===== config.mk =====
export PLATFORM = asap7
export DESIGN_NAME = mux_rr_arbiter_flat
export DESIGN_NICKNAME = d
export VERILOG_FILES = /design/src/rtl/mux_rr_arbiter_if.sv /design/src/rtl/mux_rr_arbiter.sv /design/src/flat_wrapper.sv
export SDC_FILE = /design/constraint.sdc
export NUM_CORES = 1
export LEC_CHECK = 0
export BUFFER_PORTS_ARGS = -buffer_cell BUFx2_ASAP7_75t_R
export CAP_MARGIN = 20
export CORE_ASPECT_RATIO = 1.25
export CORE_MARGIN = 1
export CORE_UTILIZATION = 35
export CORNER = BC
export DETAILED_ROUTE_END_ITERATION = 8
export GPL_ROUTABILITY_DRIVEN = 1
export PLACE_DENSITY = 0.66
export SETUP_SLACK_MARGIN = 40.0
export SLEW_MARGIN = 20
export SYNTH_ARGS = -nofsm -noshare
export SYNTH_HDL_FRONTEND = slang
export SYNTH_SLANG_ARGS = --single-unit

===== constraint.sdc =====
# times in ps, capacitances in fF
create_clock -name clk -period 170 [get_ports clk]
set_input_delay 8.5 -clock clk [delete_from_list [all_inputs] [get_ports clk]]
set_output_delay 8.5 -clock clk [all_outputs]
set_load 0.5 [all_outputs]

===== src/rtl/mux_rr_arbiter_if.sv =====
// mux_rr_arbiter_if: bundle of the request/data/grant signals shared between N requesters,
// the round-robin mux arbiter and the downstream consumer.
//   req       N     per-requester level request
//   data_in   N*W   concatenated requester data, slice i = [i*W +: W]
//   out_ready 1     downstream accepts out_data this cycle
//   gnt       N     registered one-hot grant
//   sel       log2N registered mux select (index of the gnt bit)
//   out_valid 1     selected slice is valid on out_data
//   out_data  W     muxed data
//   busy      1     an owner currently holds the mux
// Modports: master = requester/consumer side, slave = arbiter side.
interface mux_rr_arbiter_if #(
    parameter int unsigned N = 4,
    parameter int unsigned W = 8
) ();
    localparam int unsigned SelW = (N > 1) ? $clog2(N) : 1;

    logic [N-1:0]    req;
    logic [N*W-1:0]  data_in;
    logic            out_ready;
    logic [N-1:0]    gnt;
    logic [SelW-1:0] sel;
    logic            out_valid;
    logic [W-1:0]    out_data;
    logic            busy;

    modport master (
        output req,
        output data_in,
        output out_ready,
        input  gnt,
        input  sel,
        input  out_valid,
        input  out_data,
        input  busy
    );

    modport slave (
        input  req,
        input  data_in,
        input  out_ready,
        output gnt,
        output sel,
        output out_valid,
        output out_data,
        output busy
    );
endinterface


===== src/rtl/mux_rr_arbiter.sv =====
// mux_rr_arbiter: N-way round-robin arbiter with an N:1 data mux and a hold limit.
// An idle arbiter grants the first requester at or after a rotating pointer; the owner
// keeps the mux until it drops its request or, while others wait, has held it MAX_HOLD
// cycles. Every handoff passes through one idle cycle. gnt/sel come straight from flops.
// Ports:
//   clk  rising-edge clock
//   rst  synchronous, active-low reset
//   bus  mux_rr_arbiter_if slave modport (req, data_in, out_ready in; gnt, sel,
//        out_valid, out_data, busy out)
module mux_rr_arbiter #(
    parameter int unsigned N        = 4,
    parameter int unsigned W        = 8,
    parameter int unsigned MAX_HOLD = 16
) (
    input logic            clk,
    input logic            rst,
    mux_rr_arbiter_if.slave bus
);
    localparam int unsigned SelW = (N > 1) ? $clog2(N) : 1;
    localparam int unsigned CntW = $clog2(MAX_HOLD + 1);

    typedef enum logic [0:0] {StIdle, StGrant} state_e;

    state_e          state_q, state_d;
    logic [N-1:0]    gnt_q, gnt_d;
    logic [SelW-1:0] sel_q, sel_d;
    logic [SelW-1:0] ptr_q, ptr_d;
    logic [CntW-1:0] cnt_q, cnt_d;

    logic [SelW-1:0] pick;
    logic [SelW-1:0] sel_inc;
    logic            found;
    logic            req_sel;
    logic            others;
    logic            hold_done;
    int unsigned     idx;

    // The arbiter never looks at out_ready: backpressure must not alter ownership.
    logic unused_out_ready;
    assign unused_out_ready = bus.out_ready;

    // First requester at or after ptr, searching upward modulo N.
    always_comb begin
        pick  = ptr_q;
        found = 1'b0;
        idx   = 0;
        for (int unsigned i = 0; i < N; i++) begin
            idx = (32'(ptr_q) + i) % N;
            if (!found && bus.req[idx]) begin
                found = 1'b1;
                pick  = SelW'(idx);
            end
        end
    end

    always_comb begin
        req_sel = 1'b0;
        for (int unsigned i = 0; i < N; i++) begin
            if (sel_q == SelW'(i)) begin
                req_sel = bus.req[i];
            end
        end
    end

    assign sel_inc   = (sel_q == SelW'(N - 1)) ? '0 : sel_q + 1'b1;
    // gnt_q is one-hot on the owner, so this flags any waiting requester.
    assign others    = |(bus.req & ~gnt_q);
    // Counter saturates at MAX_HOLD, so >= keeps preemption armed after saturation.
    assign hold_done = (cnt_q >= CntW'(MAX_HOLD - 1));

    // State register
    always_ff @(posedge clk) begin
        if (!rst) begin
            state_q <= StIdle;
        end else begin
            state_q <= state_d;
        end
    end

    // Datapath registers
    always_ff @(posedge clk) begin
        if (!rst) begin
            gnt_q <= '0;
            sel_q <= '0;
            ptr_q <= '0;
            cnt_q <= '0;
        end else begin
            gnt_q <= gnt_d;
            sel_q <= sel_d;
            ptr_q <= ptr_d;
            cnt_q <= cnt_d;
        end
    end

    // Next-state logic
    always_comb begin
        state_d = state_q;
        gnt_d   = gnt_q;
        sel_d   = sel_q;
        ptr_d   = ptr_q;
        cnt_d   = cnt_q;
        unique case (state_q)
            StIdle: begin
                if (found) begin
                    state_d = StGrant;
                    sel_d   = pick;
                    gnt_d   = N'(1) << pick;
                    cnt_d   = '0;
                end
            end
            StGrant: begin
                if (!req_sel || (hold_done && others)) begin
                    state_d = StIdle;
                    gnt_d   = '0;
                    ptr_d   = sel_inc;
                end else if (cnt_q != CntW'(MAX_HOLD)) begin
                    cnt_d = cnt_q + 1'b1;
                end
            end
            default: begin
                state_d = StIdle;
                gnt_d   = '0;
            end
        endcase
    end

    // Outputs
    always_comb begin
        bus.gnt       = gnt_q;
        bus.sel       = sel_q;
        bus.busy      = (state_q == StGrant);
        bus.out_valid = (state_q == StGrant) && req_sel;
        bus.out_data  = '0;
        for (int unsigned i = 0; i < N; i++) begin
            if (sel_q == SelW'(i)) begin
                bus.out_data = bus.data_in[i*W +: W];
            end
        end
    end
endmodule


===== src/flat_wrapper.sv =====
// flat-port wrapper written by rule: the top's interface ports become plain ports
module mux_rr_arbiter_flat 
#(
    parameter int unsigned N        = 4,
    parameter int unsigned W        = 8,
    parameter int unsigned MAX_HOLD = 16
)
  (clk, rst, bus_req, bus_data_in, bus_out_ready, bus_gnt, bus_sel, bus_out_valid, bus_out_data, bus_busy);
  mux_rr_arbiter_if #(.N(N), .W(W)) bus_i ();
  input logic clk;
  input logic rst;
  input wire logic [$bits(bus_i.req)-1:0] bus_req;
  input wire logic [$bits(bus_i.data_in)-1:0] bus_data_in;
  input wire logic [$bits(bus_i.out_ready)-1:0] bus_out_ready;
  output wire logic [$bits(bus_i.gnt)-1:0] bus_gnt;
  output wire logic [$bits(bus_i.sel)-1:0] bus_sel;
  output wire logic [$bits(bus_i.out_valid)-1:0] bus_out_valid;
  output wire logic [$bits(bus_i.out_data)-1:0] bus_out_data;
  output wire logic [$bits(bus_i.busy)-1:0] bus_busy;
  assign bus_i.req = bus_req;
  assign bus_i.data_in = bus_data_in;
  assign bus_i.out_ready = bus_out_ready;
  assign bus_gnt = bus_i.gnt;
  assign bus_sel = bus_i.sel;
  assign bus_out_valid = bus_i.out_valid;
  assign bus_out_data = bus_i.out_data;
  assign bus_busy = bus_i.busy;
  mux_rr_arbiter #(.N(N), .W(W), .MAX_HOLD(MAX_HOLD)) u_core (.clk(clk), .rst(rst), .bus(bus_i));
endmodule

[Yosys cells after proc, flatten, opt, wreduce, memory -nomap -nowiden]
Cells that the tools add are included.
Cells by class
  $add $sub $neg: 5
  order comparisons: 5
  equal/unequal tests: 8
  shift operators: 1
  muxes and demuxes: 34
  bitwise operators: 3
  reductions and logical operators: 16
Operators by type and width (count)
  $mux 8: 4
  $mux 5: 3
  $mux 1: 14
  $lt 2x3->1 const B: 4
  $pmux 5 s2: 1
  $bmux 1 s2: 4
  $mux 2: 4
  $mux 4: 2
  $pmux 4 s2: 1
  $ne 2x2->1 const B: 3
  $reduce_and 2->1: 3
  $add 5x1->5 const B: 1
  $ge 5x4->1 const B: 1
  $logic_and 1x1->1: 5
  $ne 5x5->1 const B: 1
  $add 2x1->2 const B: 2
  $add 2x2->2 const B: 2
  $and 4x4->4: 1
  $eq 2x2->1 const B: 2
  $logic_not 1->1: 4
  $not 4->4: 1
  $reduce_or 4->1: 1
  $shl 1x2->4 const A: 1
  $reduce_and 3->1: 1
  6 further kinds: 6
Word-level totals
  register bits after elaboration: 14
  output and inout port bits: 16

[Depth between registers and ports, before layout]
Gate-level depths: netlist of run 1.
  depth after elaboration: 15
  depth in mapped cells: 7

[Worst setup path after synthesis of run 1]
OpenSTA, ideal clock, no wires.
  kind: register to register
  from: register u_core.cnt_q[0]
  to: register u_core.cnt_q[3]
  library setup time: 15.3 ps
  data arrival time: 164.0 ps
  data required time: 154.7 ps
  slack: -9.4 ps
  stages on the path, launching flop included: 6
  clock period less this slack: 179.4 ps
  path through: DFFHQNx1 -> OR4x1 -> AO22x2 -> INVx1 -> OA21x2 -> AO221x1
On the way
  word-level cells in the longest chain between the ends: 5
  elaborated cells between the ends (all ways): 11
Ends and longest elaborated chain
  from (decl): line mux_rr_arbiter.sv:28  | logic [CntW-1:0] cnt_q, cnt_d;
  from (signal assigned): line mux_rr_arbiter.sv:91  | cnt_q <= cnt_d;
  $ge 5x4->1: line mux_rr_arbiter.sv:69  | assign hold_done = (cnt_q >= CntW'(MAX_HOLD - 1));
  $logic_and 1x1->1: line mux_rr_arbiter.sv:112  | if (!req_sel || (hold_done && others)) begin
  $logic_or 1x1->1: line mux_rr_arbiter.sv:112
  $ne 2x2->1 (no line)
  $reduce_and 3->1 (no line)
Several ways; a longest one is shown, not always the timed one. The select of a mux whose other input is x is not followed.
A chain may end at the register's enable or synchronous reset.

[Worst setup path after layout of run 1]
  from: register u_core.sel_q[1], in the netlist u_core.bus.sel[1]
  to: register u_core.cnt_q[1]
On the way
  word-level cells in the longest chain between the ends: 9
  elaborated cells between the ends (all ways): 12
Ends and longest elaborated chain
  from (decl): line mux_rr_arbiter.sv:26  | logic [SelW-1:0] sel_q, sel_d;
  from (signal assigned): line mux_rr_arbiter.sv:89  | sel_q <= sel_d;
  $logic_not 2->1: line mux_rr_arbiter.sv:59  | if (sel_q == SelW'(i)) begin
  $mux 1 (3 in a row): line mux_rr_arbiter.sv:59
  $mux 1 (*): line mux_rr_arbiter.sv:59
  $logic_not 1->1 (*): line mux_rr_arbiter.sv:112
  $logic_or 1x1->1 (*): line mux_rr_arbiter.sv:112
  $ne 2x2->1 (no line) (*)
  $reduce_and 3->1 (no line) (*)
Mark *: on every way between the ends. The rest lies on a longest branch, timed or not.

==> results of run 1 <==
[power breakdown]
group,internal (mW),switching [mW],leakage [nW]
Clock,0.0314,0.0413,0.174
Combinational,0.170,0.103,16.2
Sequential,0.141,0.0127,2.48
Total,0.342,0.157,18.9
[flip-flops by register name (all words and copies together), names as in the netlist]
signal	flops
u_core.bus.gnt	4
u_core.cnt_q	5
u_core.ptr_q	2
u_core.bus.busy	1
u_core.bus.sel	2
[worst paths after layout]
| path | startpoint | to | cells after the start |
|---|---|---|---|
| setup / recovery | u_core.bus.sel[1]$_SDFFE_PN0P_ | u_core.cnt_q[1]$_SDFFE_PN0P_ | 8 |
| hold / removal | rst | u_core.cnt_q[0]$_SDFFE_PN0P_ | 2 |
| setup reg to reg | u_core.bus.sel[1]$_SDFFE_PN0P_ | u_core.cnt_q[1]$_SDFFE_PN0P_ | 8 |
| hold reg to reg | u_core.cnt_q[4]$_SDFFE_PN0P_ | u_core.cnt_q[4]$_SDFFE_PN0P_ | 3 |
[what timing repair did]
action / 4_1_cts / 5_1_grt
gates cloned: 1 / 1
pin swaps: 11 / 1
gates resized for setup: 22 / 5
setup buffers: 10 / 5
endpoints found under the hold margin: 0 / 0
endpoints found under the setup margin: 25 / 26
[routing by layer]
layer / wire length (um) / vias to the layer above
M1: - / 759
M2: 197 / 918
M3: 213 / 117
M4: 43 / 20
M5: 18 / 0
M6: 0 / 0
M7: 0 / -
[synthesized netlist by cell type]
| cell | n |
|---|---|
| AND2x2 | 24 |
| AND2x4 | 1 |
| AND3x1 | 4 |
| AND4x1 | 3 |
| AND5x1 | 4 |
| AO211x2 | 2 |
| AO21x1 | 23 |
| AO221x1 | 3 |
| AO22x2 | 1 |
| AO31x2 | 1 |
| AO32x1 | 2 |
| AO33x2 | 4 |
| AOI21x1 | 2 |
| AOI22x1 | 3 |
| BUFx2 | 6 |
| BUFx3 | 3 |
| BUFx6f | 3 |
| DFFHQNx1 | 14 |
| INVx1 | 17 |
| INVx2 | 1 |
| INVx3 | 1 |
| INVx4 | 1 |
| NAND2x1 | 5 |
| NOR2x1 | 5 |
| OA211x2 | 6 |
| OA21x2 | 11 |
| OR2x2 | 8 |
| OR3x1 | 8 |
| OR4x1 | 2 |
| XOR2x2 | 1 |
[cells in the final DEF, fill, tap and decap left out, types with 2 or more instances in the layout]
master and count:
AO33x2 4, AOI22x1 3, AO21x1 23, OA21x2 11, OR3x1 8, BUFx2 56, AND4x1 3, AO32x1 2
AOI21x1 2, DFFHQNx1 9, AND3x1 4, AND2x2 24, BUFx3 24, AO211x2 2, NOR2x1 5, INVx1 14
INVx2 4, OR2x2 8, AO221x1 3, AND5x1 4, OA211x2 6, DFFHQNx2 5, BUFx6f 10, NAND2x1 4
OR4x1 2
[through the flow]
stage,cells,instance area (um2),power (mW)
global route,308,27.34,0.5160
floorplan,169,18.97,0.3270
CTS,302,26.68,0.4871
finish,308,27.34,0.4990
global placement,287,24.79,0.3843
detailed placement,287,24.79,0.3856
[worst reg2reg max path: stages, from the launching register on]
cell and delay [ps]:
DFFHQNx2 52, BUFx3 17, AND2x4 13, AO21x1 13, AOI22x1 17, INVx4 12, BUFx3 14, AND5x1 29
OR3x1 13
[cells by family after synthesis]
logic type             count (synthesis)
buffers and inverters                 32
flip-flops                            14
XOR/XNOR                               1
AND/OR/NAND/NOR                       64
AO/OA/AOI/OAI                         58
[layout make-up]
| cell class | instances | area share [%] |
|---|---|---|
| Multi-Input combinational cell | 123 | 46.35 |
| Timing Repair Buffer | 87 | 27.31 |
| Sequential cell | 14 | 15.20 |
| Tap cell | 60 | 6.400 |
| Inverter | 20 | 3.680 |
| Clock buffer | 4 | 1.067 |
==> metrics.md, run 1 <==
| Metric | Value |
|---|---|
| Initial Utilization | 35.81% |
| CP max-delay cell | DFFHQNx2 |
| Row cnt | 30 |
| Drc violations | 0 |
| Sequential Area | between 4 and 5 um2 |
| Slew Viols, Final | 0 |
| Post-synthesis compound-gate area fraction | 35.14% |
| Ys Warns | 1 |
| WL/cell | 1.532 um |
| Power Density | around 18,000 nW/um2 |
| CP cell instances | BUFx3 -> AND2x4 -> AO21x1 -> AOI22x1 -> INVx4 -> BUFx3 -> AND5x1 -> OR3x1 |
| CTS root buf | BUFx2 |
| Routability cong. | 0.5100 |
| Post-synth top area share | 21.72% |
| Worst-case vdd ir drop | 3.077 mV |
| Cells after Synth | 169 |
| XOR/XNOR share of the synthesized area | 0.8534% |
| Setup TNS | -241.0 ps |
| Htree depth | 1 |
| Adder-cell share of the synthesized area | 0% |
| Hold Crit Class | input pin to flip-flop |
| Worst-path maximum fanout | 6 |
| CP endpoint kind | flip-flop |
| Final hold violations | 0 |
| Status | finished, violations left |
| Final WL | 472 um |
| Aggregate global-route resource usage | between 6 and 7% |
| Critical path arrival | between 200 and 250 ps |
| Critical path's top delay family | simple AND/OR/NAND/NOR gates |
| Initial DRT Pass Iterations | 3 |
| Largest family of logic cells by synthesized area | compound AO/OA/AOI/OAI gates |
| #FFs+latches synth | 14 |
| DR vias | 1,814 |
| CP required | 194 ps |
| DR iter-0 viols | between 40 and 50 |
| M3 Use GR | between 10% and 20% |
| Share of cells above drive strength 1 | 65.32% |
| Syn-to-layout area delta | 45.46% |
| M2 usage | 14.68% |
| Syn Nets | 208 |
| Post-Syn Area per Cell | 0.1112 um2 |
| Sequential fraction of the synthesis area | ~22% |
| Final Skew | 3.291 ps |
| Ant diodes | 0 |
| Max cap viols | 0 |
| Port bufs | 53 |
| Place WS | -1.538 ps |
| Area of the multi-input gates | ~13 um2 |
| Failing checks | setup timing |
| Slew HR | 85.59% |
| Vias per cell | between 5 and 6 |
| Leakage | about 19 nW |
| Hold Slack | 6.665 ps |
| Simple-gate portion of the synthesized area | 31.11% |
| Clk buf depth | 2 |
| Buffers & Inverters on Critical Path | 3 |
| Final Core Density | 52.08% |
| Clock transition at the registers of the reported paths | 21 ps |
| Unrepaired setup endpoints after global routing | true |
| TritonCTS clock tree | built |
| Tmin final | 189.3 ps |
| Post-synth top area cell | DFFHQNx1 |
| Chip height | 10.19 um |
| Antenna Violating Nets Remaining | 0 |
| Post-layout net count | around 290 |
| Total CTS buffers | 3 |
| Number of global-route vias before repair | 1,724 |
| Fill count | 301 |
| GR M4 Demand/Resource | under 10% |
| CORE AREA | 52.49 um2 |
| Cell repeated most along the worst path | BUFx3 |
| Grt peak-use layer | M2 |
| Clock latency on the worst-skew pair | ~32 ps |
| Upper clock frequency limit | 5.284 GHz |
| Cell area after synthesis | around 19 um2 |
| FF-to-FF setup slack | -19 ps |
| Remaining global-route overflow | 0 |
| Horiz. Die Dim | 8.554 um |
| Synth cell types | 30 |
| Largest net degree at the start of global routing | 19 |
| First-pass GRT wire length | 751 um |
| Hold_buf cts | 0 |
| Worst-Margin Slew | 46.11 ps |
| Final setup vio count | 21 |
| Worst setup slack after layout | -19.26 ps |
| Die ar. | 87.19 um2 |
| Tcrit/Tclk final | 111.3% |
| Critical Path Start Type | flip-flop |
| CP Class | flip-flop to flip-flop |
| Clk sink count | 14 |
| IO Pins | 55 |
| Area contributors post-synth | DFFHQNx1 (22%), AND2x2 (11%), AO21x1 (11%) |
| Max stage delay on crit path | 52 ps |
| HPWL after DPL | 344.8 um |
(Power assumes the default switching activity.)
==> run 2, diff against run 1 <==
- ABC_AREA: not set -> 1
- PLACE_DENSITY: 0.66 -> 0.65
- SLEW_MARGIN: 20 -> 0
==> run 2 against run 1 <==
  * The flow still finishes with violations (setup timing)
  * Sequential cell count unchanged
  * Combinational power grew to 4.8 times the previous value
  * Clock-buffer cell count did not move
  * Power rose to 3.2 times the previous value
  * Fmax shrank 16%
  * Worst hold slack worse by 1.7 ps
  * Area after synthesis grew 17%
  * Setup slack worse by 36 ps
==> metrics.md, run 2 <==
| Metric | Value |
|---|---|
| Status | finished, violations left |
| Failing checks | setup timing |
| Final setup vio count | 23 (+9.5%) |
| Worst setup slack after layout | -55.01 ps (-35.75 ps) |
| CP Class | flip-flop to flip-flop |
| Clk buf depth | 2 (unchanged) |
| TritonCTS clock tree | built |
| Clk sink count | 14 (unchanged) |
| Area contributors post-synth | DFFHQNx1 (19%), NAND2x1 (15%), AOI21x1 (9.5%) |
| WL/cell | 1.433 um (-6.5%) |
| DR iter-0 viols | 22 (-48%) |
| Cell area after layout | 35.23 um2 (+29%) |
| Worst-path maximum fanout | 5 (-1) |
| Reg2Reg Depth | 12 (+4) |
| Ant diodes | 0 (unchanged) |
| Htree depth | 1 (unchanged) |
| Die ar. | 98.92 um2 (+13%) |
| #FFs+latches synth | 14 (unchanged) |
| Prevailing post-synth register cell | DFFHQNx1 |
| Sw Ratio | 43.67% (+12 points) |
| Ys Warns | 1 (unchanged) |
| Sequential Power Share | 13.6% (-17 points) |
| Routability cong. | 0.5320 (+4.3%) |
| Unrepaired setup endpoints after global routing | true |
| IO Pins | 55 (unchanged) |
| Final hold violations | 0 (unchanged) |
| Commonest non-fill, non-tap cell in the layout | BUFx3 |
| Fill count | 364 (+21%) |
| R2R Path End | u_core.bus.gnt[0]$_SDFFE_PN0P_ |
| FF-to-FF setup slack | -55 ps (-36 ps) |
| Vias per cell | 5.601 (-4.9%) |
| Finished Layout Cells | 381 (+24%) |
| CP endpoint kind | flip-flop |
| CP endpoint | u_core.bus.gnt[0]$_SDFFE_PN0P_ |
| Count leader, synth | NAND2x1 |
| Slew HR | 83.38% (-2.2 points) |
| CTS root buf | BUFx2 |
| Share of cells above drive strength 1 | 54.26% (-11 points) |
| Total CTS buffers | 3 (unchanged) |
| Critical path arrival | 250 ps (+37 ps) |
| Chip height | 10.87 um (+6.7%) |
| WL M4 | 32 um (-26%) |
| Critical Path Start Type | flip-flop |
| Sequential fraction of the synthesis area | 18.52% (-3.2 points) |
| Cell area after synthesis | 22.05 um2 (+17%) |
| Syn-to-layout area delta | 59.79% |
| Area of the multi-input gates | 16.52 um2 (+30%) |
| Post-Syn Area per Cell | 0.1136 um2 (+2.2%) |
| Largest net degree at the start of global routing | 10 (-9) |
| Largest Register | u_core.cnt_q |
| Port bufs | 53 (unchanged) |
| Leakage | 23.97 nW (+27%) |
| Placed cells | 360 (+25%) |
| Clk network pwr share | 5.0% (-9.6 points) |
| Remaining global-route overflow | 0 (unchanged) |
| Antenna Violating Nets Remaining | 0 (unchanged) |
| Syn Nets | 233 (+12%) |
| Aggregate global-route resource usage | 6.901% (+0.29 points) |
| Hold Crit Class | input pin to flip-flop |
| Worst-case vdd ir drop | 9.200 mV (+200%) |
| CP required | 195 ps (about the same) |
| Max reg flops | 5 (unchanged) |
| Upper clock frequency limit | 4.444 GHz (-16%) |
| Clock transition at the registers of the reported paths | 19 ps (-2 ps) |
| Most frequent cells in the layout | BUFx3 (65), BUFx2 (47), NAND2x1 (34) |
| Internal | 0.9130 mW (+170%) |
| Placed instance area | 32.13 um2 (+30%) |
| Post-synth top area share | 18.52% (-3.2 points) |
| Cells after Synth | 194 (+15%) |
| Tmin final | 225.0 ps (+35.75 ps) |
| HPWL after DPL | 454.7 um (+32%) |
| Tcrit/Tclk final | 132.4% (+21 points) |
| CORE AREA | 60.65 um2 (+16%) |
| Sequential Area | 4.126 um2 (-0.70%) |
| Clock latency on the worst-skew pair | 32 ps (about the same) |
| Switch Pwr | 0.7079 mW (+350%) |
| Power Density | 46,020 nW/um2 (+150%) |
| Post-synth top area cell | DFFHQNx1 |
| DR vias | 2,134 (+18%) |
| Number of global-route vias before repair | 2,111 (+22%) |
| M3 wire len | 272 um (+28%) |
| First-pass GRT wire length | 878 um (+17%) |
| Row cnt | 32 (+6.7%) |
| Comb power frac | 81.4% (+27 points) |
| Final Skew | 2.600 ps (-0.6909 ps) |
| Synth cell types | 29 (-3.3%) |
| Worst-Margin Slew | 53.17 ps (+7.064 ps) |
| Initial Utilization | 36.35% (+0.54 points) |
| Async SR Flop Fraction | 0% (unchanged) |
| Final WL | 546 um (+16%) |
| Hold_sp | rst |
| CP startpoint | u_core.ptr_q[0]$_SDFFE_PN0P_ |
| Final Core Density | 58.08% (+6.0 points) |
| Horiz. Die Dim | 9.098 um (+6.4%) |
| Initial DRT Pass Iterations | 3 (unchanged) |
| M2 WL | 193 um (-2.0%) |
| Drc violations | 0 (unchanged) |
| Slew Viols, Final | 0 (unchanged) |
| Max cap viols | 0 (unchanged) |
| Post-layout net count | 357 (+24%) |
| Top cells by count, synth | NAND2x1 (37), INVx1 (24), AOI21x1 (18), NOR2x1 (18), DFFHQNx1 (14) |
| Worst r2r src | u_core.ptr_q[0]$_SDFFE_PN0P_ |
[run 2: worst min path at each step]
stage | endpoint | slack [ps] | depth (start not counted)
6_report | u_core.bus.busy$_SDFF_PN0_ | 5 | 3
5_1_grt | u_core.bus.busy$_SDFF_PN0_ | 4 | 3
2_1_floorplan | u_core.bus.busy$_SDFF_PN0_ | 9 | 1
3_5_place_dp | u_core.bus.busy$_SDFF_PN0_ | 27 | 2
4_1_cts | u_core.bus.busy$_SDFF_PN0_ | 5 | 3
3_3_place_gp | u_core.bus.busy$_SDFF_PN0_ | 28 | 2
[run 2: what timing repair did]
| item | CTS | global route |
|---|---|---|
| hold buffers | 1 | 0 |
| pin swaps | 24 | 15 |
| gates cloned | 0 | 1 |
| resized for setup | 28 | 8 |
| hold endpoints to repair | 1 | 0 |
| setup buffers | 10 | 5 |
| setup endpoints to repair | 26 | 26 |
[run 2: worst max-delay path: stages, from the launching register on]
cell and delay [ps]:
DFFHQNx2 52, BUFx3 18, XOR2x2 30, OAI21x1 14, NAND2x2 14, BUFx6f 17
BUFx3 13, OAI21x1 7, NAND2x1 10, AOI21x1 9, OAI21x1 13, NAND2x1 10
AOI21x1 8
[run 2: cell families after synthesis]
group,synth area share [%]
AOI/OAI and AO/OA,37.24
xor gates and xnor gates,2.183
buffers and inverters,8.532
DFF,18.52
and+or+nand+nor,33.53
[run 2: stage by stage]
stage | power [mW] | setup TNS (ps) | setup WS (ps) | hold slack (ps)
2_1_floorplan | 0.9999 | -715.3 | -60.23 | 8.733
3_3_place_gp | 1.369 | -703.7 | -60.93 | 27.64
3_5_place_dp | 1.372 | -723.6 | -61.86 | 27.12
4_1_cts | 1.577 | -883.2 | -56.12 | 4.824
5_1_grt | 1.682 | -1018 | -63.18 | 3.897
6_report | 1.621 | -864.2 | -55.01 | 4.923
[run 2: power groups by stage]
stage / combinational, mW / sequential [mW] / clock [mW]
after global routing: 1.37 / 0.223 / 0.0872
after detailed placement: 1.15 / 0.227 / 0
after CTS: 1.28 / 0.219 / 0.0832
final: 1.32 / 0.220 / 0.0817
after floorplan: 0.777 / 0.223 / 0
after global placement: 1.14 / 0.226 / 0
[run 2: cell type report]
class                      instances  share of cell area (%)
clock buffer                       4                  0.9520
inverter                          30                   4.180
multi-input combinational        147                   46.90
sequential                        14                   11.71
tap                               64                   5.298
timing repair buffer             122                   30.96
[run 2: routing by layer]
layer  up-vias  track usage (%)  part of all wire (%)
M1         898                -                     -
M2        1094            14.17                    35
M3          89            13.80                    50
M4          53            1.469                   5.9
M5           0            4.135                   8.6
M6           0                0                     0
M7           -                0                     0
==> run 3, diff against run 2 <==
- CELL_PAD_IN_SITES_DETAIL_PLACEMENT: not set -> 0
- CELL_PAD_IN_SITES_GLOBAL_PLACEMENT: not set -> 2
- CORE_UTILIZATION: 35 -> 28
- PLACE_DENSITY: 0.65 -> 0.81
==> run 3 against run 2 <==
  * The run still ends with setup timing unresolved
  * Global-route usage is 1.2 points lower
  * Clock power down 12%
  * First-iteration DRC count up 91%
  * Highest routed layer unchanged
  * Sequential power grew 2%
  * Largest power group unchanged
  * Non-clock buffer count decreased by 1
==> metrics.md, run 3 (synthesized netlist as in run 2, its figures left out) <==
| Metric | Value |
|---|---|
| Status | finished, violations left |
| Failing checks | setup timing |
| CTS root buf | BUFx2 |
| Worst-Margin Slew | 52.49 ps (-0.6873 ps) |
| Aggregate global-route resource usage | 5.683% (-1.2 points) |
| CORE AREA | 76.63 um2 (+26%) |
| Worst Hold End | u_core.bus.busy$_SDFF_PN0_ |
| Leakage | 23.53 nW (-1.8%) |
| Worst-path maximum fanout | 6 (+1) |
| DR iter-0 viols | 42 (+91%) |
| HPWL after DPL | 461.1 um (+1.4%) |
| Antenna Violating Nets Remaining | 0 (unchanged) |
| M2 usage | 10.63% (-3.5 points) |
| Horiz. Die Dim | 9.936 um (+9.2%) |
| Hold Slack | 5.678 ps (+0.7554 ps) |
| First-pass GRT wire length | 874 um (-0.46%) |
| Final WL | 550 um (+0.73%) |
| Share of cells above drive strength 1 | 53.48% (-0.78 points) |
| Worst-case vdd ir drop | 7.173 mV (-22%) |
| CP required | 190 ps (-4 ps) |
| Vias per cell | 5.366 (-4.2%) |
| CP max-delay cell | DFFHQNx1 |
| Reg2Reg Depth | 10 (-2) |
| Setup TNS | -871.8 ps (-7.597 ps) |
| Most frequent cells in the layout | BUFx3 (68), BUFx2 (47), NAND2x1 (37) |
| Critical Path Start Type | flip-flop |
| Number of global-route vias before repair | 2,142 (+1.5%) |
| Final hold violations | 0 (unchanged) |
| Drc violations | 0 (unchanged) |
| Finished Layout Cells | 388 (+1.8%) |
| Largest Register | u_core.cnt_q |
| Placed cells | 367 (+1.9%) |
| Max stage delay on crit path | 50 ps (-3 ps) |
| Clock transition at the registers of the reported paths | 20 ps (about the same) |
| IO Pins | 55 (unchanged) |
| Critical path arrival | 245 ps (-4 ps) |
| Upper clock frequency limit | 4.446 GHz (about the same) |
| Slew HR | 83.60% (+0.21 points) |
| Tmin final | 224.9 ps (-0.06460 ps) |
| Clk sink count | 14 (unchanged) |
| Worst setup slack after layout | -54.94 ps (+0.06460 ps) |
| TritonCTS clock tree | built |
| Worst Hold Depth | 3 (unchanged) |
| WL/cell | 1.418 um (-1.1%) |
| R2R Path End | u_core.cnt_q[3]$_SDFFE_PN0P_ |
| M3 Use GR | 13.03% (-0.77 points) |
| Worst r2r src | u_core.ptr_q[0]$_SDFFE_PN0P_ |
| Power Density | 45,180 nW/um2 (-1.8%) |
| Port bufs | 53 (unchanged) |
| Clk buf depth | 2 (unchanged) |
| Buffers & Inverters on Critical Path | 2 (-1) |
| Ant diodes | 0 (unchanged) |
| Initial DRT Pass Iterations | 4 (+1) |
| Remaining global-route overflow | 0 (unchanged) |
| GR M4 Demand/Resource | 0.9645% (-0.50 points) |
| Tcrit/Tclk final | 132.3% (about the same) |
| Htree depth | 1 (unchanged) |
| Commonest non-fill, non-tap cell in the layout | BUFx3 |
| CP Class | flip-flop to flip-flop |
| Hold_sp | rst |
| Max cap viols | 0 (unchanged) |
| Hold Crit Class | input pin to flip-flop |
| Total CTS buffers | 3 (unchanged) |
| Post-layout net count | 356 (-0.28%) |
| Die ar. | 118.4 um2 (+20%) |
| Max reg flops | 5 (unchanged) |
| Syn-to-layout area delta | 58.99% |
| DR vias | 2,082 (-2.4%) |
| Place WS | -55.76 ps (+6.097 ps) |
| Chip height | 11.92 um (+9.6%) |
| Critical path's top delay family | simple AND/OR/NAND/NOR gates |
| Clock latency on the worst-skew pair | 32 ps (about the same) |
| CP endpoint kind | flip-flop |
| CP cell instances | BUFx3 -> XNOR2x2 -> OAI21x1 -> NAND2x2 -> NAND3x2 -> OAI21x1 -> NAND2x2 -> BUFx6f -> NAND2x1 -> AOI21x1 |
| Row cnt | 36 (+13%) |
| FF-to-FF setup slack | -55 ps (about the same) |
| Final setup vio count | 23 (unchanged) |
| Initial Utilization | 28.77% (-7.6 points) |
| Final Skew | 2.700 ps (+0.1006 ps) |
| Unrepaired setup endpoints after global routing | true |
| Grt peak-use layer | M3 |
| Slew Viols, Final | 0 (unchanged) |
| Routability cong. | 0.5418 (+1.8%) |
| Largest net degree at the start of global routing | 9 (-1) |
-- run 3: changes by cell type in the layout (fill, tap and decap cells not counted), sizes merged --
cell	previous run	this run
BUF	126	125
-- run 3: through the flow --
stage          cell area, um2  util, %  power [mW]
6_report                35.05    45.74       1.583
2_1_floorplan           22.13        -      0.9999
3_3_place_gp            32.22    42.05       1.348
5_1_grt                 35.05    45.74       1.645
4_1_cts                 34.16    44.58       1.524
3_5_place_dp            32.22    42.05       1.347
-- run 3: worst reg2reg max path, delay by kind of cell, from the launching register on --
kind	cells	stage delay, ps
and+or+nand+nor	4	59
DFF	1	50
buffers and inverters	2	37
xor gates and xnor gates	1	28
AOI/OAI and AO/OA	3	41
-- run 3: worst max path at each step --
stage,to,startpoint,slack [ps],depth (start not counted)
2_1_floorplan,u_core.cnt_q[0]$_SDFFE_PN0P_,u_core.ptr_q[1]$_SDFFE_PN0P_,-60,9
3_3_place_gp,u_core.bus.gnt[3]$_SDFFE_PN0P_,u_core.ptr_q[0]$_SDFFE_PN0P_,-54,12
3_5_place_dp,u_core.bus.gnt[3]$_SDFFE_PN0P_,u_core.ptr_q[0]$_SDFFE_PN0P_,-56,12
4_1_cts,u_core.bus.gnt[3]$_SDFFE_PN0P_,u_core.ptr_q[0]$_SDFFE_PN0P_,-53,12
5_1_grt,u_core.bus.gnt[3]$_SDFFE_PN0P_,u_core.ptr_q[0]$_SDFFE_PN0P_,-63,10
6_report,u_core.cnt_q[3]$_SDFFE_PN0P_,u_core.ptr_q[0]$_SDFFE_PN0P_,-55,10
-- run 3: area by class of cell --
class                      instances  area [um2]
multi-input combinational        147       16.53
tap                               72       2.100
clock buffer                       4      0.2916
sequential                        14       4.112
timing repair buffer             121       10.54
fill                             443       41.58
inverter                          30       1.473
-- run 3: metal layers --
| layer | wire [um] | share of wire [%] |
|---|---|---|
| M2 | 190 | 35 |
| M3 | 286 | 52 |
| M4 | 18 | 3.3 |
| M5 | 54 | 9.8 |
| M6 | 0 | 0 |
| M7 | 0 | 0 |
-- run 3: timing repair --
item                                    4_1_cts  5_1_grt
hold endpoints to repair                      1        0
endpoints found under the setup margin       25       25
setup buffers                                11        5
hold buffers                                  1        0
pin swaps                                    24       17
gates resized for setup                      25        8
-- run 3: power by group --
| group | total [mW] | internal, mW | switching (mW) | leakage (nW) |
|---|---|---|---|---|
| Sequential | 0.224 | 0.191 | 0.0325 | 2.36 |
| Combinational | 1.29 | 0.660 | 0.628 | 21.0 |
| Clock | 0.0723 | 0.0313 | 0.0410 | 0.174 |
| Total | 1.58 | 0.882 | 0.701 | 23.5 |
